`config.mk`:
```
export PLATFORM = ihp-sg13g2
export DESIGN_NAME = clk_div_prog
export DESIGN_NICKNAME = d
export VERILOG_FILES = /design/src/rtl/clk_div_prog.sv
export SDC_FILE = /design/constraint.sdc
export NUM_CORES = 1
export LEC_CHECK = 0
export ABC_CLOCK_PERIOD_IN_PS = 4550
export BUFFER_PORTS_ARGS = -buffer_cell sg13g2_buf_2
export CORE_ASPECT_RATIO = 1.5
export CORE_MARGIN = 20
export CORE_UTILIZATION = 61
export DETAILED_ROUTE_END_ITERATION = 10
export GPL_ROUTABILITY_DRIVEN = 0
export HOLD_SLACK_MARGIN = 0.15
export PLACE_DENSITY = 0.82
export SYNTH_ARGS = -nofsm -noshare
export SYNTH_HDL_FRONTEND = slang
export SYNTH_SLANG_ARGS = --single-unit
```
`constraint.sdc`:
```
create_clock -name clk -period 4.55 [get_ports clk]
set_input_delay 0.91 -clock clk [delete_from_list [all_inputs] [get_ports clk]]
set_output_delay 0.91 -clock clk [all_outputs]
set_load 0.05 [all_outputs]
```
`src/rtl/clk_div_prog.sv`:
```
// Multi-channel programmable divider: each channel toggles clk_out and strobes tick every N+1
// enabled cycles. New N values are staged through a load/ack handshake and applied glitch-free.
module clk_div_prog #(
  parameter int NCH       = 3,
  parameter int WIDTH     = 16,
  parameter int DEFAULT_N = 124,
  parameter int CW        = (NCH > 1) ? $clog2(NCH) : 1
) (
  input  logic             clk,
  input  logic             rst,
  input  logic [NCH-1:0]   en,
  input  logic             load,
  input  logic [CW-1:0]    load_ch,
  input  logic [WIDTH-1:0] load_val,
  output logic             load_ack,
  output logic             load_err,
  output logic [NCH-1:0]   clk_out,
  output logic [NCH-1:0]   tick
);

  localparam logic [CW:0]      NCH_LIM = (CW + 1)'(NCH);
  localparam logic [WIDTH-1:0] RESET_N = WIDTH'(DEFAULT_N);

  logic load_ok;
  logic ack_q, err_q;

  assign load_ok  = ({1'b0, load_ch} < NCH_LIM);
  assign load_ack = ack_q;
  assign load_err = err_q;

  always_ff @(posedge clk or posedge rst) begin
    if (rst) begin
      ack_q <= 1'b0;
      err_q <= 1'b0;
    end else begin
      ack_q <= load & load_ok;
      err_q <= load & ~load_ok;
    end
  end

  genvar gi;
  generate
    for (gi = 0; gi < NCH; gi++) begin : g_ch
      localparam logic [CW-1:0] IDX = CW'(gi);

      logic             sel;
      logic [WIDTH-1:0] cnt_q, cnt_d;
      logic [WIDTH-1:0] n_q, n_d;
      logic [WIDTH-1:0] pend_val_q, pend_val_d;
      logic             pend_q, pend_d;
      logic             clk_q, clk_d;
      logic             tick_q, tick_d;

      assign sel = load & (load_ch == IDX);

      always_comb begin
        cnt_d      = cnt_q;
        n_d        = n_q;
        pend_val_d = pend_val_q;
        pend_d     = pend_q;
        clk_d      = clk_q;
        tick_d     = 1'b0;
        if (en[gi]) begin
          if (cnt_q == n_q) begin
            cnt_d  = '0;
            clk_d  = ~clk_q;
            tick_d = 1'b1;
            // Swap N only at the terminal event, so no shortened half period is ever produced.
            if (pend_q) begin
              n_d    = pend_val_q;
              pend_d = 1'b0;
            end
          end else begin
            cnt_d = cnt_q + WIDTH'(1);
          end
        end else if (pend_q) begin
          // Idle channel: no output activity to protect, take the new N straight away.
          n_d    = pend_val_q;
          pend_d = 1'b0;
          cnt_d  = '0;
        end
        // A capture this cycle is only seen by the apply logic from the next cycle onward.
        if (sel) begin
          pend_val_d = load_val;
          pend_d     = 1'b1;
        end
      end

      always_ff @(posedge clk or posedge rst) begin
        if (rst) begin
          cnt_q      <= '0;
          n_q        <= RESET_N;
          pend_val_q <= '0;
          pend_q     <= 1'b0;
          clk_q      <= 1'b0;
          tick_q     <= 1'b0;
        end else begin
          cnt_q      <= cnt_d;
          n_q        <= n_d;
          pend_val_q <= pend_val_d;
          pend_q     <= pend_d;
          clk_q      <= clk_d;
          tick_q     <= tick_d;
        end
      end

      assign clk_out[gi] = clk_q;
      assign tick[gi]    = tick_q;
    end
  endgenerate

endmodule

```
# ---- Word level (Yosys, flattened, before mapping)
# Cells that the tools add are included.
dict set report classes {
  n_addsub 3
  multipliers 0
  n_div 0
  order_cmp 1
  n_eq_ne 11
  n_shift 0
  n_mux 33
  bitwise 9
  n_reduce_logical 7
}
# op count
set op_table {}
lappend op_table {{16-bit 2-to-1 mux} 18}
lappend op_table {{16-bit by 1-bit adder with 16-bit output (second input constant)} 3}
lappend op_table {{16-bit == test} 3}
lappend op_table {{1-bit 2-to-1 mux} 15}
lappend op_table {{3-bit by 1-bit != test with 1-bit output (second input constant)} 3}
lappend op_table {{2-bit by 1-bit != test with 1-bit output (second input constant)} 3}
lappend op_table {{2-bit AND reduction} 3}
lappend op_table {{2-bit nonzero test} 3}
lappend op_table {{1-bit bitwise AND} 5}
lappend op_table {{1-bit NOT} 4}
lappend op_table {{2-bit by 1-bit == test with 1-bit output (second input constant)} 1}
lappend op_table {{2-bit == test (second input constant)} 1}
lappend op_table {{2-bit zero test} 1}
lappend op_table {{2-bit < comparator (second input constant)} 1}
dict set report word_totals {
  reg_bits 155
  latch_bits 0
  mem_bits_rw 0
  romBits 0
  input_bits 24
  output_inout_bits 8
  word_cells 84
  memories 0
}

# ---- Logic depth before layout (Yosys ltp)
# Gate-level depths: netlist of the first run.
dict set report depth {
  ltp_word 4
  depth_mapped 9
  ltp_nobuf 5
}

# ---- Worst setup path before layout of the first run
# OpenSTA, ideal clock, no wires.
dict set report synth_timing {
  path_kind {input -> register}
  start {input port load}
  end {register g_ch[1].pend_val_q[0]}
  setup_time_ps 122
  t_arrival_ps 1615
  required_ps 4428
  setup_slack_ps 2813
  cell_stages 6
  path_buffers 2
  path_cell_list {inv_1 > nor2_1 > nand2_1 > buf_1 > buf_1 > mux2_1}
}
dict set report synth_via {
  elab_chain_len 1
}
# element line_no
set synth_lines {}
lappend synth_lines {{start, declared} 12} ;# input logic load,
lappend synth_lines {{1-bit bitwise AND} 54} ;# assign sel = load & (load_ch == IDX);
lappend synth_lines {{end signal, assigned} 100} ;# pend_val_q <= pend_val_d;
lappend synth_lines {{end, declared} 49} ;# logic [WIDTH-1:0] pend_val_q, pend_val_d;
# No other way between the ends.
# A chain may end at the register's enable or synchronous reset.

# ---- Final worst setup path of the first run
dict set report layout_timing {
  start {input port load}
  end {register g_ch[0].pend_val_q[1]}
}
dict set report layout_via {
  elab_chain_len 1
}
# element line_no
set layout_lines {}
lappend layout_lines {{1-bit bitwise AND} 54}
lappend layout_lines {{end signal, assigned} 100}
lappend layout_lines {{end, declared} 49}
# No other way between the ends.

==> results of run 1 <==
## placed cells by master (no fill, tap or decap), types with 28 or more instances in the layout
cell and count:
buf_8 33, o21ai_1 28, mux2_1 91, nand2_1 95
inv_1 46, buf_2 31, buf_1 63, nand3_1 39
nand4_1 47, xor2_1 40, dfrbpq_1 155
## where the power goes
part | internal (mW) | total [mW] | switching (mW)
Combinational | 0.221 | 0.405 | 0.184
Sequential | 2.20 | 2.35 | 0.152
Clock | 1.04 | 1.49 | 0.444
Total | 3.46 | 4.25 | 0.781
## stage by stage
| step | area (um^2) | instances |
|---|---|---|
| 6_report | 15540 | 810 |
| 5_1_grt | 15540 | 810 |
| 4_1_cts | 15540 | 810 |
| 3_5_place_dp | 14010 | 756 |
| 3_3_place_gp | 14010 | 756 |
| 2_1_floorplan | 14220 | 732 |
## layout make-up
cell class              count  area [um^2]  area share, %
multi-input cells         466         5458          35.11
clock inverters             5        27.22         0.1751
repair buffers             94        738.5          4.751
inverters                  41        223.2          1.436
flip-flops and latches    155         7593          48.85
clock buffers              49         1504          9.677
## critical path: cells and delay by family
family	cells	cell delay, ns
buffers and inverters	5	0.82
AND/OR/NAND/NOR	1	0.24
multiplexers	1	0.20
## cells in the mapped netlist
| cell | count | area, um^2 |
|---|---|---|
| or2_1 | 1 | 9.072 |
| nand3_1 | 39 | 353.8 |
| xnor2_1 | 16 | 232.2 |
| nand2_1 | 95 | 689.5 |
| nor4_2 | 5 | 108.9 |
| buf_8 | 14 | 330.2 |
| nor4_1 | 14 | 152.4 |
| a22oi_1 | 4 | 43.39 |
| nor3_2 | 1 | 16.33 |
| nor2_1 | 21 | 152.4 |
| inv_1 | 41 | 223.2 |
| a21oi_2 | 3 | 43.55 |
| buf_1 | 28 | 203.2 |
| nor3_1 | 23 | 208.7 |
| and4_1 | 9 | 130.6 |
| a21oi_1 | 9 | 81.65 |
| or4_1 | 1 | 14.52 |
| buf_2 | 15 | 136.1 |
| dfrbpq_1 | 155 | 7593 |
| buf_4 | 10 | 145.2 |
| and2_1 | 3 | 27.22 |
| nand4_1 | 47 | 511.7 |
| nand2b_1 | 2 | 18.14 |
| and3_1 | 8 | 101.6 |
| or3_1 | 1 | 12.70 |
| buf_16 | 3 | 136.1 |
| mux2_1 | 91 | 1651 |
| o21ai_1 | 28 | 254.0 |
| nand3b_1 | 5 | 63.50 |
| xor2_1 | 40 | 580.6 |
## cell families (layout without fill, tap and decap cells)
| group | count (synthesis) | in the layout | share of synthesized area (%) |
|---|---|---|---|
| AND/OR/NAND/NOR | 275 | 275 | 18.07 |
| buffers and inverters | 111 | 189 | 8.253 |
| flip-flops | 155 | 155 | 53.38 |
| XOR/XNOR | 56 | 56 | 5.714 |
| AO/OA/AOI/OAI | 44 | 44 | 2.971 |
| multiplexers | 91 | 91 | 11.61 |
## registers in the layout (all words and copies together) (netlist names)
name and flops:
g_ch.cnt_q 48, g_ch.n_q 48, g_ch.pend_val_q 48, g_ch.clk_q 3
g_ch.pend_q 3, g_ch.tick_q 3, load_ack 1, load_err 1
## how the worst max path moves through the flow
stage | from | slack, ns | cells after the start | endpoint
6_report | load | 2.62 | 7 | g_ch[0].pend_val_q[1]
5_1_grt | rst | 2.54 | 6 | g_ch[2].cnt_q[7]
4_1_cts | rst | 2.64 | 6 | g_ch[0].n_q[0]
3_5_place_dp | rst | 2.28 | 6 | g_ch[0].n_q[5]
3_3_place_gp | rst | 2.33 | 6 | g_ch[0].n_q[5]
2_1_floorplan | rst | 0.79 | 1 | g_ch[0].clk_q
## routing by layer
layer | part of all wire [%] | up-vias | routed length, um | track usage (%)
Metal3 | 34 | 376 | 8120 | 10.61
Metal1 | - | 2801 | - | -
Metal5 | 0.054 | - | 13 | 0
Metal2 | 57 | 2695 | 13620 | 25.60
Metal4 | 9.0 | 7 | 2148 | 0.7892
==> qor.csv, run 1 <==
metric,value,unit
status,finished with violations,
failing checks,fanout limit,
"Max FO, Critical Path",8,
synth unique cells,30,
antenna violations before repair,0,
setup violators final,0,
# clock sinks,155,
CP peak stage delay,0.26,ns
Detailed Place HPWL,16.97,mm
global-route wire length before repair,37.79,mm
P&R area growth vs syn,9.273,%
# nets final,831,
Die W,164.7,um
area of the mapped netlist,14220,um^2
hold endpoint,g_ch[1].clk_q,
Tapcells,0,
fin util,68.91,%
post-route setup TNS,0,ns
FF-to-FF setup slack,2.74,ns
starting density of the core,63.06,%
GRT overflow,0,
cts bufs inserted,49,
"Slew Viols, Final",0,
Post-CTS Resized,0,
num rows,48,
Core ar.,22560,um^2
Arrival @ worst endpoint,2.17,ns
Total Routing Usage GR,8.835,%
pins over their fanout limit,1,
R2R cell count,6,
worst-margin pin slew,0.4192,ns
cells after synthesis,732,
clock-pin transition on the worst setup and hold timing paths,0.02,ns
vias per cell,7.258,
Final Total Pwr,4.246,mW
unrepaired setup endpoints after global routing,no,
Most common cell on crit path,buf_1,
Max VDD drop,3.355,mV
share of cells above drive strength 1,10.99,%
vias in the first global route,5456,
fin crit share,42.39,%
sequential fraction of the synthesis area,53.38,%
CP Cell Sequence,buf_2 > inv_1 > nor3_1 > buf_1 > buf_1 > buf_1 > mux2_1,
Final Skew,0.008694,ns
max-cap check violation count,0,
# hold bufs at CTS,0,
H-tree levels,5,
final hold violation count,0,
CP max-delay cell,buf_1,
Root Driver,buf_8,
Leak Pwr,573.9,nW
CTS tree,done,
Routed Antenna Nets,0,
Routed WL per cell,29.51,um
crit path capture type,flop,
largest net degree at the start of global routing,17,
DR iter-0 viols,520,
Post-Place Setup Slack,2.281,ns
final setup margin,2.621,ns
Ports,32,
Post-Route WL,23.90,mm
WP data required,4.79,ns
fmax,0.5184,GHz
clk buf depth,3,
DR DRC count,0,
Final min period,1.929,ns
syn_nets,756,
Power Density,273.1,nW/um^2
Skew-Pair Late Insertion Delay,0.37,ns
Port Buffers,31,
HP Start,g_ch[1].clk_q,
diodes inserted,0,
DRT Pass-1 Iters,5,
worst min path class,reg -> reg,
worst reg2reg startpoint,g_ch[1].cnt_q[11],
Vias,5879,
Yosys warning count,1,
Hold Path Depth,1,
critical path class,in -> reg,
Slew HR,83.28,%
Synth Area per Inst,19.43,um^2
Filler cells,891,
CP startpoint kind,primary input,
Die Span Y,227.0,um
Die ar.,37390,um^2
worst hold slack,0.2700,ns
register bit total from synthesis,155,
Reg-to-Reg End,g_ch[1].n_q[9],
Post-CTS Setup Bufs,0,
Power figures use the tool's default switching activity.
==> inputs of run 2 (changes only) <==
- ABC_AREA: unset -> 1
- ABC_CLOCK_PERIOD_IN_PS: 4550 -> 1600
- CORE_UTILIZATION: 61 -> 54
- PLACE_DENSITY: 0.82 -> 0.77
- clock period: 4.55 -> 1.6 ns (I/O delays scaled with it)
==> run 2 against run 1 <==
The flow still finishes with violations (fanout limit). Hold slack got worse by 0.10 ns. Clock power rose to 2.9 times the previous value. Setup slack lost 2.6 ns. Routed wire length is 3.5% lower. Sequential power rose to 2.7 times the previous value. Design area decreased by 3.0%. Core utilization fell by 4.2 points. Synthesized area down 9.3%. Critical path type is now reg -> reg. Critical endpoint is now g_ch[1].n_q[6]. Highest routed layer unchanged.
==> qor.csv, run 2 <==
metric,value,unit,change
critical path class,reg -> reg,,
pins over their fanout limit,1,,unchanged
"Slew Viols, Final",0,,unchanged
"CP delay by family, top",simple AND/OR/NAND/NOR gates,,
H-tree levels,5,,unchanged
Final Skew,0.009075,ns,+0.0003806 ns
Leak Pwr,620.0,nW,+8.0%
setup violators final,0,,unchanged
Non-Filler Instances,905,,+12%
antenna violations before repair,0,,unchanged
clk buf depth,3,,unchanged
num rows,49,,+2.1%
placed cell count,846,,+12%
worst-margin pin slew,0.3099,ns,-0.1093 ns
CP Cell Sequence,xor2_1 > nor4_1 > nand3_1 > nand2b_1 > nand2_1 > nand2_2 > buf_1 > o21ai_1,,
vias per cell,6.432,,-11%
sequential fraction of the synthesis area,58.86,%,+5.5 points
starting density of the core,55.39,%,-7.7 points
Commonest cells post-synth,"155 x dfrbpq_1, 149 x nand2_1, 107 x inv_1",,
Synth Area per Inst,16.65,um^2,-14%
Detailed Place HPWL,17.52,mm,+3.3%
Slew HR,87.64,%,+4.4 points
clock-pin transition on the worst setup and hold timing paths,0.02,ns,about the same
Yosys top cell by area,dfrbpq_1,,
post-synthesis compound-gate area fraction,10.25,%,+7.3 points
Arrival @ worst endpoint,1.76,ns,-0.41 ns
# clock sinks,155,,unchanged
cts bufs inserted,49,,unchanged
most frequent cells in the layout,"155 x dfrbpq_1, 148 x nand2_1, 111 x inv_1",,
Root Driver,buf_8,,
failing checks,fanout limit,,
Power Density,762.4,nW/um^2,+180%
GRT overflow,0,,unchanged
Port Buffers,31,,unchanged
Simple-Gate Fraction of Synth Area,18.58,%,+0.50 points
HP Start,en[0],,
Regs by FF count,"g_ch.cnt_q x48, g_ch.n_q x48, g_ch.pend_val_q x48",,
CP peak stage delay,0.22,ns,-0.04 ns
status,finished with violations,,
FF-to-FF setup slack,0.06,ns,-2.68 ns
crit path capture type,flop,,
DR DRC count,0,,unchanged
cells after synthesis,775,,+5.9%
max-cap check violation count,0,,unchanged
area of the mapped netlist,12900,um^2,-9.3%
diodes inserted,0,,unchanged
worst min path class,in -> reg,,
Vias,5821,,-0.99%
fin util,64.73,%,-4.2 points
syn_nets,799,,+5.7%
# nets final,926,,+11%
Post-Place Setup Slack,0.1420,ns,-2.139 ns
Yosys warning count,1,,unchanged
register bit total from synthesis,155,,unchanged
"top cells by area, synth","dfrbpq_1 59%, nand2_1 8.4%, o21ai_1 7.3%",,
final setup margin,0.06409,ns,-2.557 ns
Skew-Pair Late Insertion Delay,0.37,ns,about the same
share of cells above drive strength 1,11.93,%,+0.95 points
final hold violation count,0,,unchanged
fraction of synthesized cell area in xor and xnor cells,4.725,%,-0.99 points
DRT Pass-1 Iters,5,,unchanged
CP max-delay cell,dfrbpq_1,,
WP data required,1.82,ns,-2.97 ns
P&R area growth vs syn,16.86,%,
worst hold slack,0.1656,ns,-0.1044 ns
"commonest non-fill, non-tap cell in the layout",dfrbpq_1,,
Final Total Pwr,11.49,mW,+170%
ys flop type,dfrbpq_1,,
Die ar.,38110,um^2,+1.9%
WL Metal4,1.547,mm,-28%
Total Routing Usage GR,8.320,%,-0.52 points
post-synthesis mux area share,1.125,%,-10 points
"Max FO, Critical Path",8,,unchanged
CP startpoint kind,flop,,
Worst Setup SP,g_ch[1].cnt_q[11],,
fin crit share,95.99,%,
largest family of logic cells by synthesized area,simple AND/OR/NAND/NOR gates,,
Metal3 wire len,8.068,mm,-0.64%
CTS tree,done,,
wl on Metal2,13.45,mm,-1.3%
Max VDD drop,8.166,mV,+140%
Die W,166.2,um,+0.93%
Final min period,1.536,ns,
Routed Antenna Nets,0,,unchanged
Die Span Y,229.3,um,+1.0%
Ports,32,,unchanged
global-route wire length before repair,36.28,mm,-4.0%
Core ar.,23290,um^2,+3.3%
DR iter-0 viols,425,,-18%
fmax,0.6511,GHz,
most frequent cell after synthesis,dfrbpq_1,,
Post-Route WL,23.07,mm,-3.5%
Tapcells,0,,unchanged
synth unique cells,28,,-6.7%
crit path buf inv count,1,,-4
vias in the first global route,5537,,+1.5%
worst reg2reg startpoint,g_ch[1].cnt_q[11],,
Routed WL per cell,25.50,um,-14%
largest net degree at the start of global routing,17,,unchanged
Yosys top cell area share,58.86,%,+5.5 points
==> run 2: worst paths after layout <==
path                                         end  cells after the start
max                               g_ch[1].n_q[6]                      8
min                               g_ch[0].tick_q                      2
max reg2reg                       g_ch[1].n_q[6]                      8
min reg2reg                       g_ch[2].n_q[5]                      1
max in group asynchronous         g_ch[0].tick_q                      4
min in group asynchronous  g_ch[0].pend_val_q[7]                      2
==> run 2: stage by stage <==
stage	area [um^2]	setup TNS [ns]
final	15080	0
after global routing	15080	-0.02177
after CTS	15070	0
after detailed placement	13470	0
after global placement	13470	0
after floorplan	12910	0
==> run 2: cells by family (layout without fill, tap and decap cells) <==
| group | after synthesis | after routing |
|---|---|---|
| xor+xnor | 42 | 42 |
| flops | 155 | 155 |
| buf+inv | 136 | 266 |
| compound gates | 142 | 142 |
| mux | 8 | 8 |
| simple gates | 292 | 292 |
==> run 2: layer usage <==
layer	track usage [%]	part of all wire, %	up-vias
Metal1	-	-	2882
Metal2	24.52	58	2709
Metal3	10.00	35	228
Metal4	0.8323	6.7	2
Metal5	0	0.056	-
==> run 2: worst reg2reg max path: cells and delay by family, from the launching register on <==
family                 cells  stage delay (ns)
AND/OR/NAND/NOR            5             0.74
buffers and inverters      1             0.18
XOR/XNOR                   1             0.13
flip-flops                 1             0.22
AO/OA/AOI/OAI              1             0.13
==> run 2: where the power goes <==
part / internal [mW] / switching, mW
sequential: 6.02 / 0.302
clock: 2.97 / 1.29
combinational: 0.414 / 0.504
==> run 2: final cells by class <==
cell class	count	area [um^2]
multi-input combinational	484	4478
clock buffer	49	1504
fill	1101	8216
inverter	109	602.4
clock inverter	5	27.22
sequential	155	7593
timing repair buffer	103	872.7
==> run 2: timing repair <==
item                                    4_1_cts  5_1_grt
setup buffers                                 0        1
endpoints found under the hold margin         2        0
hold buffers                                  4        0
gates resized for setup                       0        1
endpoints found under the setup margin        0       10
==> inputs of run 3 (changes only) <==
- CORE_MARGIN: 20 -> 22
- CTS_BUF_LIST: unset -> sg13g2_buf_8 sg13g2_buf_16
==> run 3 against run 2 <==
Core utilization rose by 0.16 points. Largest power group unchanged. Routed wire length fell by 0.46%. Setup slack improved by 0.060 ns. Largest cell class unchanged. Final cell count rose by 0.11%. Clock skew rose by 0.0020 ns. Register-to-register slack improved by 0.06 ns. Flip-flop and latch count did not move. Sequential power barely moved. Count of clock-buffer cells in the layout did not move. Power rose by 0.15%. The flow still finishes with violations (fanout limit).
==> qor.csv, run 3 (synthesis gave the netlist of run 2 again) <==
metric,value,unit,change
Port Buffers,31,,unchanged
cts bufs inserted,49,,unchanged
Metal3 wire len,8.281,mm,+2.6%
final hold violation count,0,,unchanged
GRT overflow,0,,unchanged
largest net degree at the start of global routing,17,,unchanged
Detailed Place HPWL,17.17,mm,-2.0%
vias in the first global route,5598,,+1.1%
Die Span Y,233.3,um,+1.7%
Vias,5722,,-1.7%
wl on Metal2,13.42,mm,-0.18%
Tapcells,0,,unchanged
crit path buf inv count,1,,unchanged
fmax,0.6775,GHz,+4.1%
CP startpoint kind,flop,,
storage element area,7593,um^2,unchanged
"Max FO, Critical Path",4,,-4
clk buf depth,3,,unchanged
Final Skew,0.01108,ns,+0.002005 ns
Slew HR,88.12,%,+0.48 points
share of cells above drive strength 1,12.14,%,+0.21 points
Die ar.,39710,um^2,+4.2%
Regs by FF count,"g_ch.cnt_q x48, g_ch.n_q x48, g_ch.pend_val_q x48",,
worst min path class,in -> reg,,
global-route wire length before repair,36.27,mm,about the same
DRT Pass-1 Iters,7,,+2
"Slew Viols, Final",0,,unchanged
"commonest non-fill, non-tap cell in the layout",dfrbpq_1,,
antenna violations before repair,0,,unchanged
WP data required,1.86,ns,+0.04 ns
clock-pin transition on the worst setup and hold timing paths,0.03,ns,about the same
CP max-delay cell,dfrbpq_1,,
DR iter-0 viols,382,,-10%
Die W,170.2,um,+2.4%
unrepaired setup endpoints after global routing,no,,
num rows,49,,unchanged
most frequent cells in the layout,"155 x dfrbpq_1, 148 x nand2_1, 111 x inv_1",,
Post-Place Setup Slack,0.09812,ns,-0.04389 ns
# clock sinks,155,,unchanged
crit path capture type,flop,,
Routed Antenna Nets,0,,unchanged
final setup margin,0.1241,ns,+0.05999 ns
Arrival @ worst endpoint,1.73,ns,-0.03 ns
status,finished with violations,,
CTS tree,done,,
Max VDD drop,16.52,mV,+100%
critical path class,reg -> reg,,
H-tree levels,5,,unchanged
failing checks,fanout limit,,
Leak Pwr,625.0,nW,+0.81%
Core ar.,23290,um^2,unchanged
Routed WL per cell,25.35,um,-0.56%
Skew-Pair Late Insertion Delay,0.37,ns,about the same
Final min period,1.476,ns,-0.05999 ns
P&R area growth vs syn,17.16,%,
pins over their fanout limit,1,,unchanged
max-cap check violation count,0,,unchanged
Ports,32,,unchanged
vias per cell,6.316,,-1.8%
Max Used Layer,Metal4,,
WL Metal4,1.266,mm,-18%
DR DRC count,0,,unchanged
Total Routing Usage GR,7.968,%,-0.35 points
CP peak stage delay,0.22,ns,about the same
worst-margin pin slew,0.2979,ns,-0.01195 ns
multi-input logic area,4496,um^2,+0.41%
starting density of the core,55.39,%,unchanged
# nets final,927,,+0.11%
diodes inserted,0,,unchanged
Post-Route WL,22.97,mm,-0.46%
Filler cells,1082,,-1.7%
CP Cell Sequence,nand2_2 > nor3_2 > nand4_1 > buf_2 > nor2_2 > nand3_1 > nor3_2 > nand3_1 > nand2_1 > nor2_1,,
Root Driver,buf_8,,
worst hold slack,0.1815,ns,+0.01594 ns
"CP delay by family, top",simple AND/OR/NAND/NOR gates,,
setup violators final,0,,unchanged
post-route setup TNS,0,ns,unchanged
Power Density,761.6,nW/um^2,about the same
fin crit share,92.25,%,-3.7 points
## run 3: cell types whose count changed in the layout (fill, tap and decap cells not counted)
cell           before  now
nor4_1              4    3
dlygate4sd3_1       4    6
buf_2              37   38
buf_1              59   58
buf_4               3    2
nor3_2              5    6
nor4_2              0    1
nor3_1             18   17
## run 3: worst paths after layout
check / from / to / slack, ns / cells after the start
setup / recovery: g_ch[2].cnt_q[1] / g_ch[2].cnt_q[15] / 0.12 / 10
hold / removal: en[2] / g_ch[2].cnt_q[0] / 0.18 / 3
setup reg to reg: g_ch[2].cnt_q[1] / g_ch[2].cnt_q[15] / 0.12 / 10
hold reg to reg: g_ch[2].clk_q / g_ch[2].clk_q / 0.27 / 1
max in group asynchronous: rst / g_ch[1].cnt_q[13] / 0.89 / 4
min in group asynchronous: rst / g_ch[1].pend_val_q[13] / 0.31 / 3
## run 3: repair_timing
item	in CTS	in global routing
setup buffers	0	5
endpoints found under the setup margin	0	10
endpoints found under the hold margin	3	1
hold buffers	5	1
resized for setup	0	3
## run 3: area by class of cell
type / count / area share (%)
timing repair buffer: 104 / 5.906
sequential: 155 / 50.23
inverter: 109 / 3.985
clock inverter: 5 / 0.1801
clock buffer: 49 / 9.951
multi-input combinational: 484 / 29.74
## run 3: report_power, final
| part | switching, mW | total [mW] | internal [mW] |
|---|---|---|---|
| registers | 0.287 | 6.30 | 6.02 |
| logic | 0.513 | 0.927 | 0.414 |
| clock network | 1.31 | 4.28 | 2.97 |
| total | 2.11 | 11.5 | 9.40 |
## run 3: layer usage
metal	track usage (%)	vias to the layer above
Metal2	23.06	2616
Metal3	10.05	217
Metal4	0.2477	0
Metal5	0	-
Metal1	-	2889
## run 3: tightest hold or removal path, cell delays in order
cell	delay, ns
buf_2	0.08
nand2_2	0.06
a21oi_1	0.06
## run 3: per-stage QoR
| stage | std cells | area (um^2) | util, % | total power [mW] |
|---|---|---|---|---|
| floorplan | 775 | 12910 | - | 6.919 |
| global placement | 841 | 13430 | 57.64 | 7.176 |
| detailed placement | 841 | 13430 | 57.64 | 7.237 |
| CTS | 900 | 15040 | 64.57 | 11.53 |
| global route | 906 | 15120 | 64.89 | 11.87 |
| finish | 906 | 15120 | 64.89 | 11.51 |
